## config.mk

```make
export PLATFORM = asap7
export DESIGN_NAME = ksa
export DESIGN_NICKNAME = d
export VERILOG_FILES = /design/src/rtl/ksa.sv
export SDC_FILE = /design/constraint.sdc
export NUM_CORES = 1
export LEC_CHECK = 0
export BUFFER_PORTS_ARGS = -buffer_cell BUFx2_ASAP7_75t_R
export CAP_MARGIN = 10
export CORE_MARGIN = 1
export CORE_UTILIZATION = 26
export CORNER = TC
export CTS_BUF_LIST = BUFx8_ASAP7_75t_R
export CTS_CLUSTER_SIZE = 12
export DETAILED_ROUTE_END_ITERATION = 7
export SYNTH_ARGS = -nofsm -noshare
export SYNTH_HDL_FRONTEND = slang
export SYNTH_SLANG_ARGS = --single-unit
```

## constraint.sdc

```tcl
# times in ps, capacitances in fF
create_clock -name clk -period 550 [get_ports clk]
set_clock_uncertainty 5 [all_clocks]
set_input_delay 27.5 -clock clk [delete_from_list [all_inputs] [get_ports clk]]
set_output_delay 27.5 -clock clk [all_outputs]
set_load 2 [all_outputs]
```

## src/rtl/ksa.sv

```systemverilog
// RC4 key-scheduling stage: permutes the 256-byte S memory in place using the
// latched key, through a single read/write memory port.
// Optional build macro KSA_INIT_EN: after a start is accepted, first fill
// S[n]=n for n=0..255 (256 extra cycles) before scheduling.
module ksa #(
    parameter int unsigned KEYLEN = 3
) (
    input  logic              clk,
    input  logic              rst_n,
    input  logic              en,
    output logic              rdy,
    input  logic [8*KEYLEN-1:0] key,
    output logic [7:0]        addr,
    input  logic [7:0]        rddata,
    output logic [7:0]        wrdata,
    output logic              wren
);

    localparam int unsigned KIDX_W = (KEYLEN > 1) ? $clog2(KEYLEN) : 1;
    localparam logic [KIDX_W-1:0] KIDX_LAST = KIDX_W'(KEYLEN - 1);

    typedef enum logic [3:0] {
        StIdle,
        StInit,
        StRdi1,
        StRdi2,
        StCalcj,
        StRdj1,
        StRdj2,
        StWri,
        StWrj,
        StIncr
    } state_e;

    state_e              state_q, state_d;
    logic [8*KEYLEN-1:0] key_q, key_d;
    logic [7:0]          i_q, i_d;
    logic [7:0]          j_q, j_d;
    logic [7:0]          si_q, si_d;
    logic [KIDX_W-1:0]   kidx_q, kidx_d;
    logic                rdy_q, rdy_d;
    logic [7:0]          addr_q, addr_d;
    logic [7:0]          wrdata_q, wrdata_d;
    logic                wren_q, wren_d;
    logic [7:0]          keybyte;

    assign rdy    = rdy_q;
    assign addr   = addr_q;
    assign wrdata = wrdata_q;
    assign wren   = wren_q;

    // Select key byte kidx, byte 0 being the most significant
    always_comb begin
        keybyte = '0;
        for (int unsigned k = 0; k < KEYLEN; k++) begin
            if (kidx_q == KIDX_W'(k)) keybyte = key_q[8*(KEYLEN-1-k) +: 8];
        end
    end

    // Next state; memory-port outputs are computed for the state being entered
    always_comb begin
        state_d  = state_q;
        key_d    = key_q;
        i_d      = i_q;
        j_d      = j_q;
        si_d     = si_q;
        kidx_d   = kidx_q;
        rdy_d    = rdy_q;
        addr_d   = addr_q;
        wrdata_d = wrdata_q;
        wren_d   = 1'b0;
        unique case (state_q)
            StIdle: begin
                if (en) begin
                    key_d  = key;
                    i_d    = 8'd0;
                    j_d    = 8'd0;
                    kidx_d = '0;
                    rdy_d  = 1'b0;
                    addr_d = 8'd0;
`ifdef KSA_INIT_EN
                    state_d  = StInit;
                    wrdata_d = 8'd0;
                    wren_d   = 1'b1;
`else
                    state_d  = StRdi1;
`endif
                end
            end
`ifdef KSA_INIT_EN
            StInit: begin
                // i doubles as the fill counter; it is back at 0 on exit
                if (i_q == 8'hFF) begin
                    i_d     = 8'd0;
                    addr_d  = 8'd0;
                    state_d = StRdi1;
                end else begin
                    i_d      = i_q + 8'd1;
                    addr_d   = i_q + 8'd1;
                    wrdata_d = i_q + 8'd1;
                    wren_d   = 1'b1;
                end
            end
`endif
            StRdi1: state_d = StRdi2;
            StRdi2: begin
                si_d    = rddata;
                state_d = StCalcj;
            end
            StCalcj: begin
                j_d     = j_q + si_q + keybyte;
                addr_d  = j_q + si_q + keybyte;
                state_d = StRdj1;
            end
            StRdj1: state_d = StRdj2;
            StRdj2: begin
                // rddata is S[j]; it goes straight out as the write to S[i]
                addr_d   = i_q;
                wrdata_d = rddata;
                wren_d   = 1'b1;
                state_d  = StWri;
            end
            StWri: begin
                addr_d   = j_q;
                wrdata_d = si_q;
                wren_d   = 1'b1;
                state_d  = StWrj;
            end
            StWrj: state_d = StIncr;
            StIncr: begin
                if (i_q == 8'hFF) begin
                    rdy_d   = 1'b1;
                    state_d = StIdle;
                end else begin
                    i_d     = i_q + 8'd1;
                    kidx_d  = (kidx_q == KIDX_LAST) ? '0 : kidx_q + 1'b1;
                    addr_d  = i_q + 8'd1;
                    state_d = StRdi1;
                end
            end
            default: begin
                rdy_d   = 1'b1;
                state_d = StIdle;
            end
        endcase
    end

    // State and registered outputs
    always_ff @(posedge clk or negedge rst_n) begin
        if (!rst_n) begin
            state_q  <= StIdle;
            key_q    <= '0;
            i_q      <= 8'd0;
            j_q      <= 8'd0;
            si_q     <= 8'd0;
            kidx_q   <= '0;
            rdy_q    <= 1'b1;
            addr_q   <= 8'd0;
            wrdata_q <= 8'd0;
            wren_q   <= 1'b0;
        end else begin
            state_q  <= state_d;
            key_q    <= key_d;
            i_q      <= i_d;
            j_q      <= j_d;
            si_q     <= si_d;
            kidx_q   <= kidx_d;
            rdy_q    <= rdy_d;
            addr_q   <= addr_d;
            wrdata_q <= wrdata_d;
            wren_q   <= wren_d;
        end
    end

endmodule

```

==> results.py, run 1 <==
metrics = {
    "outcome": {
        "status": "completed",
    },
    "floorplanning": {
        "dieWidth_um": 17.21,
        "die_area_um2": 296.3,
        "rows": 56,
        "initial_core_util": 0.2623,
        "fp.dieH_um": 17.21,
        "core_area_um2": 229.4,
        "io_pins": 53,
    },
    "setup_path": {
        "path_cells": "BUFx3 -> NAND2x1 -> OAI22x1 -> FAx1 -> FAx1 -> INVx1 -> MAJx2 -> MAJx2 -> AO221x1 -> NOR3x1 -> OA31x2",
        "critPathSlowestCell": "FAx1",
        "critPathLaunch": "kidx_q[1]",
        "required_ps": 581,
        "rr_startpoint": "kidx_q[1]",
        "crit_path_max_fanout": 7,
        "critPathLaunchType": "flip-flop",
        "crit_type": "flip-flop to flip-flop",
        "critPathCaptureType": "flip-flop",
        "slowest_delay_ps": 99,
        "cp.arrival_ps": 526,
    },
    "routing": {
        "wl_per_cell_um": 1.817,
        "drtAntennaViolNets": 0,
        "dr_wl_m3_um": 629,
        "routed-via-count": 4230,
        "route.m4.wl_um": 108,
        "dr.pass1.iters": 4,
        "post_drt_via_cell_ratio": 6.193,
        "wl_m2_um": 476,
        "first_iter_violations": 75,
        "drcViolationCount": 0,
        "finalWirelength_um": 1241,
    },
    "logic_synthesis": {
        "netlist_area_um2": 60.17,
        "yosysWarnings": 1,
        "synthCells": 411,
        "yosysUniqueCellTypes": 34,
        "yosysSeqAreaShare": 0.4536,
        "synth_top_area_share": 0.4536,
        "synth-seq-cells": 72,
        "yosys-top-cells-area": "DFFASRHQNx1 (45%), AO21x1 (7.3%), NOR2x1 (5.7%), NAND2x1 (4.7%), INVx1 (3.3%)",
        "async_flop_share": 1.000,
        "synth.most_common_cell": "DFFASRHQNx1",
        "synthFlopType": "DFFASRHQNx1",
        "synth_area_leader_cell": "DFFASRHQNx1",
        "avgSynthCellArea_um2": 0.1464,
        "synth.cells.most_frequent": "DFFASRHQNx1 (72), AO21x1 (50), INVx1 (46)",
    },
    "pwr": {
        "finalPower_mw": 1.200,
        "p_leak_nw": 47.12,
        "powerDensity_nw_per_um2": 16200,
        "irDropWorstVdd_uv": 3604,
    },
    "cts": {
        "tritoncts": "done",
        "clk_latency_ps": 54,
        "clockBufferDepth": 2,
        "cts-root-buf": "BUFx8",
        "clkTransAtPathRegs_ps": 15,
        "cts_inserted_buffers": 9,
        "cts_sinks": 72,
        "cts_resized": 0,
        "htree_num_levels": 3,
        "postCtsSetupRepairBufs": 0,
    },
    "timing": {
        "slew_violations": 0,
        "clock.fmax_ghz": 2.018,
        "slew-limit-headroom": 0.3174,
        "rsz0062_at_grt": "no",
        "period_minus_slack_ps": 495.5,
        "finalHoldViolations": 0,
        "setup_tns_ps": 0,
        "period_share": 0.9009,
        "worst_pin_slew_ps": 218.4,
        "fin_ws_ps": 54.48,
        "setup_violations": 0,
    },
    "global_route": {
        "grtUsageTotal": 0.05231,
        "overflow": 0,
        "grt_max_degree": 44,
        "grt_pass1_vias": 4016,
        "grt_pass1_wl_um": 2014,
    },
    "place": {
        "finalWeightedCongestion": 0.5640,
        "portBuffers": 52,
        "place_area_um2": 69.46,
        "dp_cells": 634,
        "hpwl_um": 956.8,
        "dp_slack_ps": 53.68,
    },
    "flow_run": {
        "drv_cap": 0,
    },
    "cells_and_area": {
        "antenna_cells": 0,
        "areaGrowthSynthToFinish_pct": 23.09,
        "drive_gt1_frac": 0.3065,
        "stdcell_count": 683,
        "stdcell_area_um2": 74.07,
        "nets": 609,
    },
    "hold_path": {
        "hold_path.class": "primary input to flip-flop",
        "holdCritStartpoint": "key[21]",
    },
}
==> report_power, final <==
part / total (mW) / leakage (nW) / internal (mW) / switching (mW)
sequential: 0.337 / 12.1 / 0.256 / 0.0803
clock: 0.126 / 2.86 / 0.0698 / 0.0557
combinational: 0.738 / 32.2 / 0.374 / 0.363
==> cell type report <==
type                    count  area [um^2]
clock buffers              11        1.925
clock inverters             5       0.2770
fillers                  1043        155.4
inverters                  46        2.012
multi-input cells         272        29.19
flip-flops and latches     72        27.29
well taps                 112        3.266
tie cells                  72        3.149
repair buffers             93        6.955
==> state kept, by name (all words and copies together), names as in the netlist <==
register,cells
key_q,24
rdy,1
state_q,4
j_q,8
wren,1
wrdata,8
si_q,8
i_q,8
kidx_q,2
addr,8
==> kinds of logic after synthesis <==
family                     share of synthesized area
AOI/OAI and AO/OA                             0.2203
xor gates and xnor gates                     0.03732
adders and majority gates                    0.03368
buffers and inverters                        0.06058
DFF                                           0.4536
other                                      0.0007269
and+or+nand+nor                               0.1938
==> per-stage QoR <==
step                      hold WS [ps]    util
after floorplan                 -4.168       -
after global placement           47.18  0.3027
after detailed placement         47.37  0.3027
after CTS                        4.160  0.3228
after global routing             2.863  0.3228
final                            5.453  0.3228
==> final timing paths <==
path	depth (start not counted)	slack [ps]	endpoint
max	11	54	addr[7]
min	3	5	key_q[21]
max reg2reg	11	54	addr[7]
min reg2reg	1	51	addr[2]
max in group asynchronous	3	413	wrdata[0]
min in group asynchronous	2	6	si_q[2]
==> layout by cell type, fill, tap and decap left out, types with 3 or more instances in the layout <==
| master | count |
|---|---|
| BUFx8 | 11 |
| BUFx2 | 85 |
| FAx1 | 8 |
| NOR2x1 | 39 |
| BUFx3 | 7 |
| OA22x2 | 4 |
| AND4x1 | 6 |
| AOI21x1 | 12 |
| OR3x1 | 17 |
| XOR2x2 | 6 |
| OR2x2 | 6 |
| AO221x1 | 5 |
| OA21x2 | 7 |
| AND3x1 | 5 |
| OAI21x1 | 13 |
| DFFASRHQNx1 | 72 |
| INVx1 | 48 |
| AO32x1 | 3 |
| NAND2x1 | 32 |
| MAJx2 | 3 |
| OA211x2 | 12 |
| XNOR2x2 | 8 |
| OAI22x1 | 10 |
| TIEHIx1 | 72 |
| AO21x1 | 50 |
| AND2x2 | 15 |
==> critical path: cells and delay by family, from the launching register on <==
kind	cells	cell delay (ps)
compound gates	3	85
fa+ha+maj	4	207
buf+inv	2	58
flops	1	77
simple gates	2	44
==> routing by layer <==
metal | global-route usage | share of wire
M2 | 0.1181 | 0.38
M3 | 0.1048 | 0.51
M4 | 0.01961 | 0.087
M5 | 0.01312 | 0.022
M6 | 0 | 0
M7 | 0 | 0
==> what timing repair did <==
action,4_1_cts,5_1_grt
hold endpoints to repair,37,0
hold buffers,33,0
setup endpoints to repair,0,0
Power figures use the tool's default switching activity.
==> run 2: changes to the inputs <==
==> constraint.sdc (replaced) <==
# times in ps, capacitances in fF
create_clock -name clk -period 558 [get_ports clk]
set_clock_uncertainty 5 [all_clocks]
set_input_delay 27.9 -clock clk [delete_from_list [all_inputs] [get_ports clk]]
set_output_delay 27.9 -clock clk [all_outputs]
set_load 2 [all_outputs]
==> results.py, run 2 (same netlist as run 1, synthesis figures left out) <==
metrics = {
    "cts": {
        "clk_latency_ps": 55,
        "clkTransAtPathRegs_ps": 17,
        "cts_inserted_buffers": 9,
        "cts_sinks": 72,
        "postCtsSetupRepairBufs": 0,
        "tritoncts": "done",
        "cts_resized": 0,
        "cts-root-buf": "BUFx8",
        "clockBufferDepth": 2,
        "ctsHoldBuffers": 33,
        "htree_num_levels": 3,
    },
    "floorplanning": {
        "rows": 56,
        "initial_core_util": 0.2623,
        "die_area_um2": 296.3,
        "fp.dieH_um": 17.21,
        "dieWidth_um": 17.21,
        "io_pins": 53,
        "core_area_um2": 229.4,
    },
    "setup_path": {
        "critPathBufInv": 2,
        "path_cells": "INVx1 -> BUFx3 -> AO21x1 -> OAI22x1 -> FAx1 -> MAJx2 -> MAJx2 -> AO221x1 -> NOR3x1 -> OA31x2",
        "cp_top_family": "adder cells",
        "required_ps": 589,
        "crit_path_max_fanout": 12,
        "crit_top_cell": "MAJx2",
        "critPathLaunchType": "flip-flop",
        "crit_type": "flip-flop to flip-flop",
        "critPathCaptureType": "flip-flop",
        "critPathSlowestCell": "FAx1",
        "cp.arrival_ps": 541,
        "slowest_delay_ps": 112,
    },
    "pwr": {
        "powerDensity_nw_per_um2": 15900,
        "p_sw_frac": 0.4181,
        "p_leak_nw": 46.79,
        "finalPower_mw": 1.175,
        "p_comb_frac": 0.613,
        "seqPwrFrac": 0.283,
        "irDropWorstVdd_uv": 3300,
        "power.internal_mw": 0.6837,
        "p_sw_mw": 0.4912,
        "pwr-share-clk": 0.104,
    },
    "timing": {
        "rsz0062_at_grt": "no",
        "slew_violations": 0,
        "setup_violations": 0,
        "period_share": 0.9139,
        "finalHoldViolations": 0,
        "slew-limit-headroom": 0.2901,
        "setup_tns_ps": 0,
        "worst_pin_slew_ps": 227.2,
        "clock.fmax_ghz": 1.961,
        "period_minus_slack_ps": 510.0,
    },
    "cells_and_area": {
        "n_fill_cell": 1057,
        "multiInputGateArea_um2": 29.19,
        "seqCellArea_um2": 27.29,
        "nets": 608,
        "final_cell_mix": "BUFx2 (85), DFFASRHQNx1 (72), TIEHIx1 (72)",
        "regMostFlops": "key_q",
        "antenna_cells": 0,
        "largest_reg_flops": 24,
        "final_common_cell": "BUFx2",
        "areaGrowthSynthToFinish_pct": 22.78,
        "drive_gt1_frac": 0.3088,
    },
    "flow_run": {
        "drv_cap": 0,
    },
    "outcome": {
        "status": "completed",
    },
    "place": {
        "portBuffers": 52,
        "finalWeightedCongestion": 0.5728,
        "hpwl_um": 924.8,
    },
    "global_route": {
        "grt_max_degree": 46,
        "grt_pass1_vias": 3959,
        "overflow": 0,
        "grt_pass1_wl_um": 1969,
        "grtUsageTotal": 0.05081,
    },
    "routing": {
        "drtAntennaViolNets": 0,
        "first_iter_violations": 81,
        "dr.pass1.iters": 4,
        "wl_per_cell_um": 1.752,
        "drcViolationCount": 0,
        "finalWirelength_um": 1195,
        "post_drt_via_cell_ratio": 6.110,
        "routed-via-count": 4167,
    },
    "hold_path": {
        "hold_path.class": "primary input to flip-flop",
    },
}
run 2: cell types whose count changed in the layout (fill, tap and decap cells not counted):
cell,previous run,this run
INVx3,1,4
BUFx6f,1,0
INVx1,48,46
BUFx8,11,10
run 2: cell type report:
cell class | count | share of cell area
Tap cell | 112 | 0.04421
Multi-Input combinational cell | 272 | 0.3951
Inverter | 46 | 0.02724
Timing Repair Buffer | 92 | 0.09216
Clock inverter | 6 | 0.005526
Sequential cell | 72 | 0.3694
Clock buffer | 10 | 0.02368
Tie cell | 72 | 0.04263
run 2: metal layers:
metal	wire length (um)	track usage
M3	601	0.1005
M2	473	0.1181
M6	0	0
M7	0	0
M4	93	0.01778
M5	27	0.01204
run 2: worst reg2reg max path, stage delays in order (launching register included):
cell and delay, ps:
DFFASRHQNx1 95, INVx1 32, BUFx3 32, AO21x1 25, OAI22x1 18, FAx1 112, MAJx2 57, MAJx2 31
AO221x1 36, NOR3x1 20, OA31x2 30
run 2: worst paths after layout:
check,endpoint,depth (start not counted),slack (ps),start
max,addr[7],10,48,kidx_q[1]
min,key_q[21],3,5,key[21]
max reg2reg,addr[7],10,48,kidx_q[1]
min reg2reg,wrdata[7],1,52,wrdata[7]
max in group asynchronous,key_q[7],3,421,rst_n
min in group asynchronous,si_q[2],2,9,rst_n
run 2: power groups by stage:
stage	clock [mW]	sequential [mW]	combinational, mW
2_1_floorplan	0	0.310	0.657
3_3_place_gp	0	0.337	0.708
3_5_place_dp	0	0.337	0.717
4_1_cts	0.124	0.334	0.723
5_1_grt	0.129	0.339	0.756
6_report	0.123	0.333	0.720
run 2: per-stage QoR:
stage          setup WS [ps]  hold slack, ps  instances  utilization  cell area [um^2]
2_1_floorplan          52.52          -3.768        482            -             63.28
3_3_place_gp           51.13           47.47        633       0.3021             69.31
3_5_place_dp           40.19           47.70        633       0.3021             69.31
4_1_cts                43.90           3.991        682       0.3220             73.88
5_1_grt                20.70           2.807        682       0.3220             73.88
6_report               48.02           4.510        682       0.3220             73.88
==> run 3: changes to the inputs <==
--- a/config.mk
+++ b/config.mk
@@ -5,6 +5,7 @@
 export SDC_FILE = /design/constraint.sdc
 export NUM_CORES = 1
 export LEC_CHECK = 0
+export ABC_AREA = 1
 export BUFFER_PORTS_ARGS = -buffer_cell BUFx2_ASAP7_75t_R
 export CAP_MARGIN = 10
 export CORE_MARGIN = 1
@@ -13,6 +14,7 @@
 export CTS_BUF_LIST = BUFx8_ASAP7_75t_R
 export CTS_CLUSTER_SIZE = 12
 export DETAILED_ROUTE_END_ITERATION = 7
+export MAX_ROUTING_LAYER = M5
 export SYNTH_ARGS = -nofsm -noshare
 export SYNTH_HDL_FRONTEND = slang
 export SYNTH_SLANG_ARGS = --single-unit
==> results.py, run 3 <==
metrics = {
    "cts": {
        "cts_resized": 0,
        "clockBufferDepth": 2,
        "cts_inserted_buffers": 9,
        "cts_sinks": 72,
        "postCtsSetupRepairBufs": 0,
        "clk_latency_ps": 55,
        "cts-root-buf": "BUFx8",
        "tritoncts": "done",
        "htree_num_levels": 3,
        "clkTransAtPathRegs_ps": 16,
    },
    "routing": {
        "first_iter_violations": 81,
        "finalWirelength_um": 1207,
        "dr.pass1.iters": 4,
        "drcViolationCount": 0,
        "wl_per_cell_um": 1.669,
        "drtAntennaViolNets": 0,
        "routed-via-count": 4162,
        "post_drt_via_cell_ratio": 5.757,
    },
    "pwr": {
        "pwr-share-clk": 0.133,
        "power.internal_mw": 0.5083,
        "irDropWorstVdd_uv": 2532,
        "p_leak_nw": 47.81,
        "powerDensity_nw_per_um2": 12060,
        "p_comb_frac": 0.572,
        "p_sw_mw": 0.4014,
        "p_sw_frac": 0.4412,
        "seqPwrFrac": 0.294,
    },
    "logic_synthesis": {
        "synth.cells.most_frequent": "INVx1 (88), DFFASRHQNx1 (72), AO21x1 (60)",
        "yosys-top-cells-area": "DFFASRHQNx1 (44%), AO21x1 (8.5%), NOR2x1 (7.8%), INVx1 (6.2%), OAI21x1 (4.5%)",
        "yosysWarnings": 1,
        "yosysSeqAreaShare": 0.4423,
        "synth-seq-cells": 72,
        "netlist_area_um2": 61.70,
        "synthCells": 450,
        "synth_top_area_share": 0.4423,
        "async_flop_share": 1.000,
        "synth.most_common_cell": "INVx1",
        "synth_area_leader_cell": "DFFASRHQNx1",
        "synthFlopType": "DFFASRHQNx1",
        "yosysUniqueCellTypes": 36,
        "avgSynthCellArea_um2": 0.1371,
    },
    "cells_and_area": {
        "final_common_cell": "INVx1",
        "regMostFlops": "key_q",
        "areaGrowthSynthToFinish_pct": 22.28,
        "drive_gt1_frac": 0.2291,
        "antenna_cells": 0,
        "n_fill_cell": 1095,
        "stdcell_count": 723,
        "final_core_util": 0.3254,
        "final_cell_mix": "INVx1 (88), BUFx2 (85), DFFASRHQNx1 (72), TIEHIx1 (72), AO21x1 (60)",
        "nets": 649,
        "largest_reg_flops": 24,
    },
    "floorplanning": {
        "core_area_um2": 231.9,
        "dieWidth_um": 17.41,
        "io_pins": 53,
        "rows": 56,
        "die_area_um2": 302.9,
        "fp.dieH_um": 17.41,
        "initial_core_util": 0.2661,
    },
    "hold_path": {
        "holdCritStartpoint": "key[12]",
        "min_path_cells": 3,
        "hold_path.class": "primary input to flip-flop",
    },
    "place": {
        "portBuffers": 52,
        "finalWeightedCongestion": 0.6068,
        "dp_cells": 674,
        "hpwl_um": 942,
    },
    "outcome": {
        "status": "completed",
    },
    "setup_path": {
        "crit_type": "flip-flop to flip-flop",
        "critPathLaunch": "kidx_q[1]",
        "crit_path_max_fanout": 8,
        "critPathCaptureType": "flip-flop",
        "rr_startpoint": "kidx_q[1]",
        "cp.arrival_ps": 529,
        "critPathLaunchType": "flip-flop",
        "required_ps": 589,
        "rr_worst_depth": 14,
    },
    "global_route": {
        "grt_pass1_wl_um": 1963,
        "overflow": 0,
        "grt_pass1_vias": 3940,
        "grtUsageTotal": 0.06624,
        "grt_max_degree": 49,
    },
    "timing": {
        "slew-limit-headroom": 0.5125,
        "worst_pin_slew_ps": 156.0,
        "finalHoldViolations": 0,
        "slew_violations": 0,
        "period_share": 0.8921,
        "clock.fmax_ghz": 2.009,
        "setup_tns_ps": 0,
        "period_minus_slack_ps": 497.8,
        "rsz0062_at_grt": "no",
        "setup_violations": 0,
    },
    "flow_run": {
        "drv_cap": 0,
    },
}
[run 3: worst paths after layout]
kind | endpoint | slack [ps]
setup / recovery | addr[3] | 60
hold / removal | key_q[12] | 4
setup reg to reg | addr[3] | 60
hold reg to reg | addr[4] | 51
max in group asynchronous | wrdata[1] | 414
min in group asynchronous | key_q[20] | 5
[run 3: power by group through the flow]
stage	sequential (mW)	clock (mW)	combinational, mW
2_1_floorplan	0.264	0	0.461
3_3_place_gp	0.271	0	0.518
3_5_place_dp	0.271	0	0.519
4_1_cts	0.268	0.124	0.524
5_1_grt	0.272	0.130	0.552
6_report	0.268	0.121	0.521
[run 3: cell families after synthesis]
kind of cell | Yosys count | share of synthesized area
AND/OR/NAND/NOR | 137 | 0.2216
AO/OA/AOI/OAI | 117 | 0.2011
buffers and inverters | 108 | 0.08956
flip-flops | 72 | 0.4423
adder cells (fa/ha/maj) | 8 | 0.02647
XOR/XNOR | 7 | 0.01819
other | 1 | 0.0007089
[run 3: metal layers]
layer | GRT usage | vias up | wire, um
M1 | - | 1649 | -
M2 | 0.1252 | 2324 | 529
M3 | 0.09230 | 156 | 561
M4 | 0.02042 | 33 | 84
M5 | 0.01284 | 0 | 31
M6 | - | 0 | 0
M7 | - | - | 0
[run 3: final cells by class]
cell class	instances	area [um^2]	share of cell area
clock buffer	9	1.575	0.02087
clock inverter	7	0.5686	0.007536
inverter	95	4.389	0.05816
multi-input combinational	269	28.84	0.3822
sequential	72	27.29	0.3617
tap	112	3.266	0.04329
tie	72	3.149	0.04174
timing repair buffer	87	6.371	0.08444
[run 3: critical path: stages, from the launching register on]
cell	delay [ps]
DFFASRHQNx1	86
INVx1	29
NOR2x1	32
AO22x1	38
AO21x1	26
FAx1	66
NOR2x1	28
INVx1	17
FAx1	34
INVx1	26
NAND2x1	23
NAND3x1	17
AND3x1	22
AND2x4	21
NOR2x2	8
[run 3: metrics by stage]
stage | power [mW] | setup slack [ps] | hold slack (ps) | instance area, um^2
floorplan | 0.7249 | 106.3 | -3.768 | 64.81
global placement | 0.7888 | 71.01 | 47.53 | 70.90
detailed placement | 0.7906 | 64.08 | 47.71 | 70.90
CTS | 0.9163 | 61.49 | 2.995 | 75.45
global route | 0.9537 | 38.73 | 1.554 | 75.45
finish | 0.9097 | 60.19 | 4.481 | 75.45
[run 3: repair_timing]
action | CTS | global route
endpoints found under the setup margin | 0 | 0
hold buffers | 33 | 0
endpoints found under the hold margin | 65 | 0
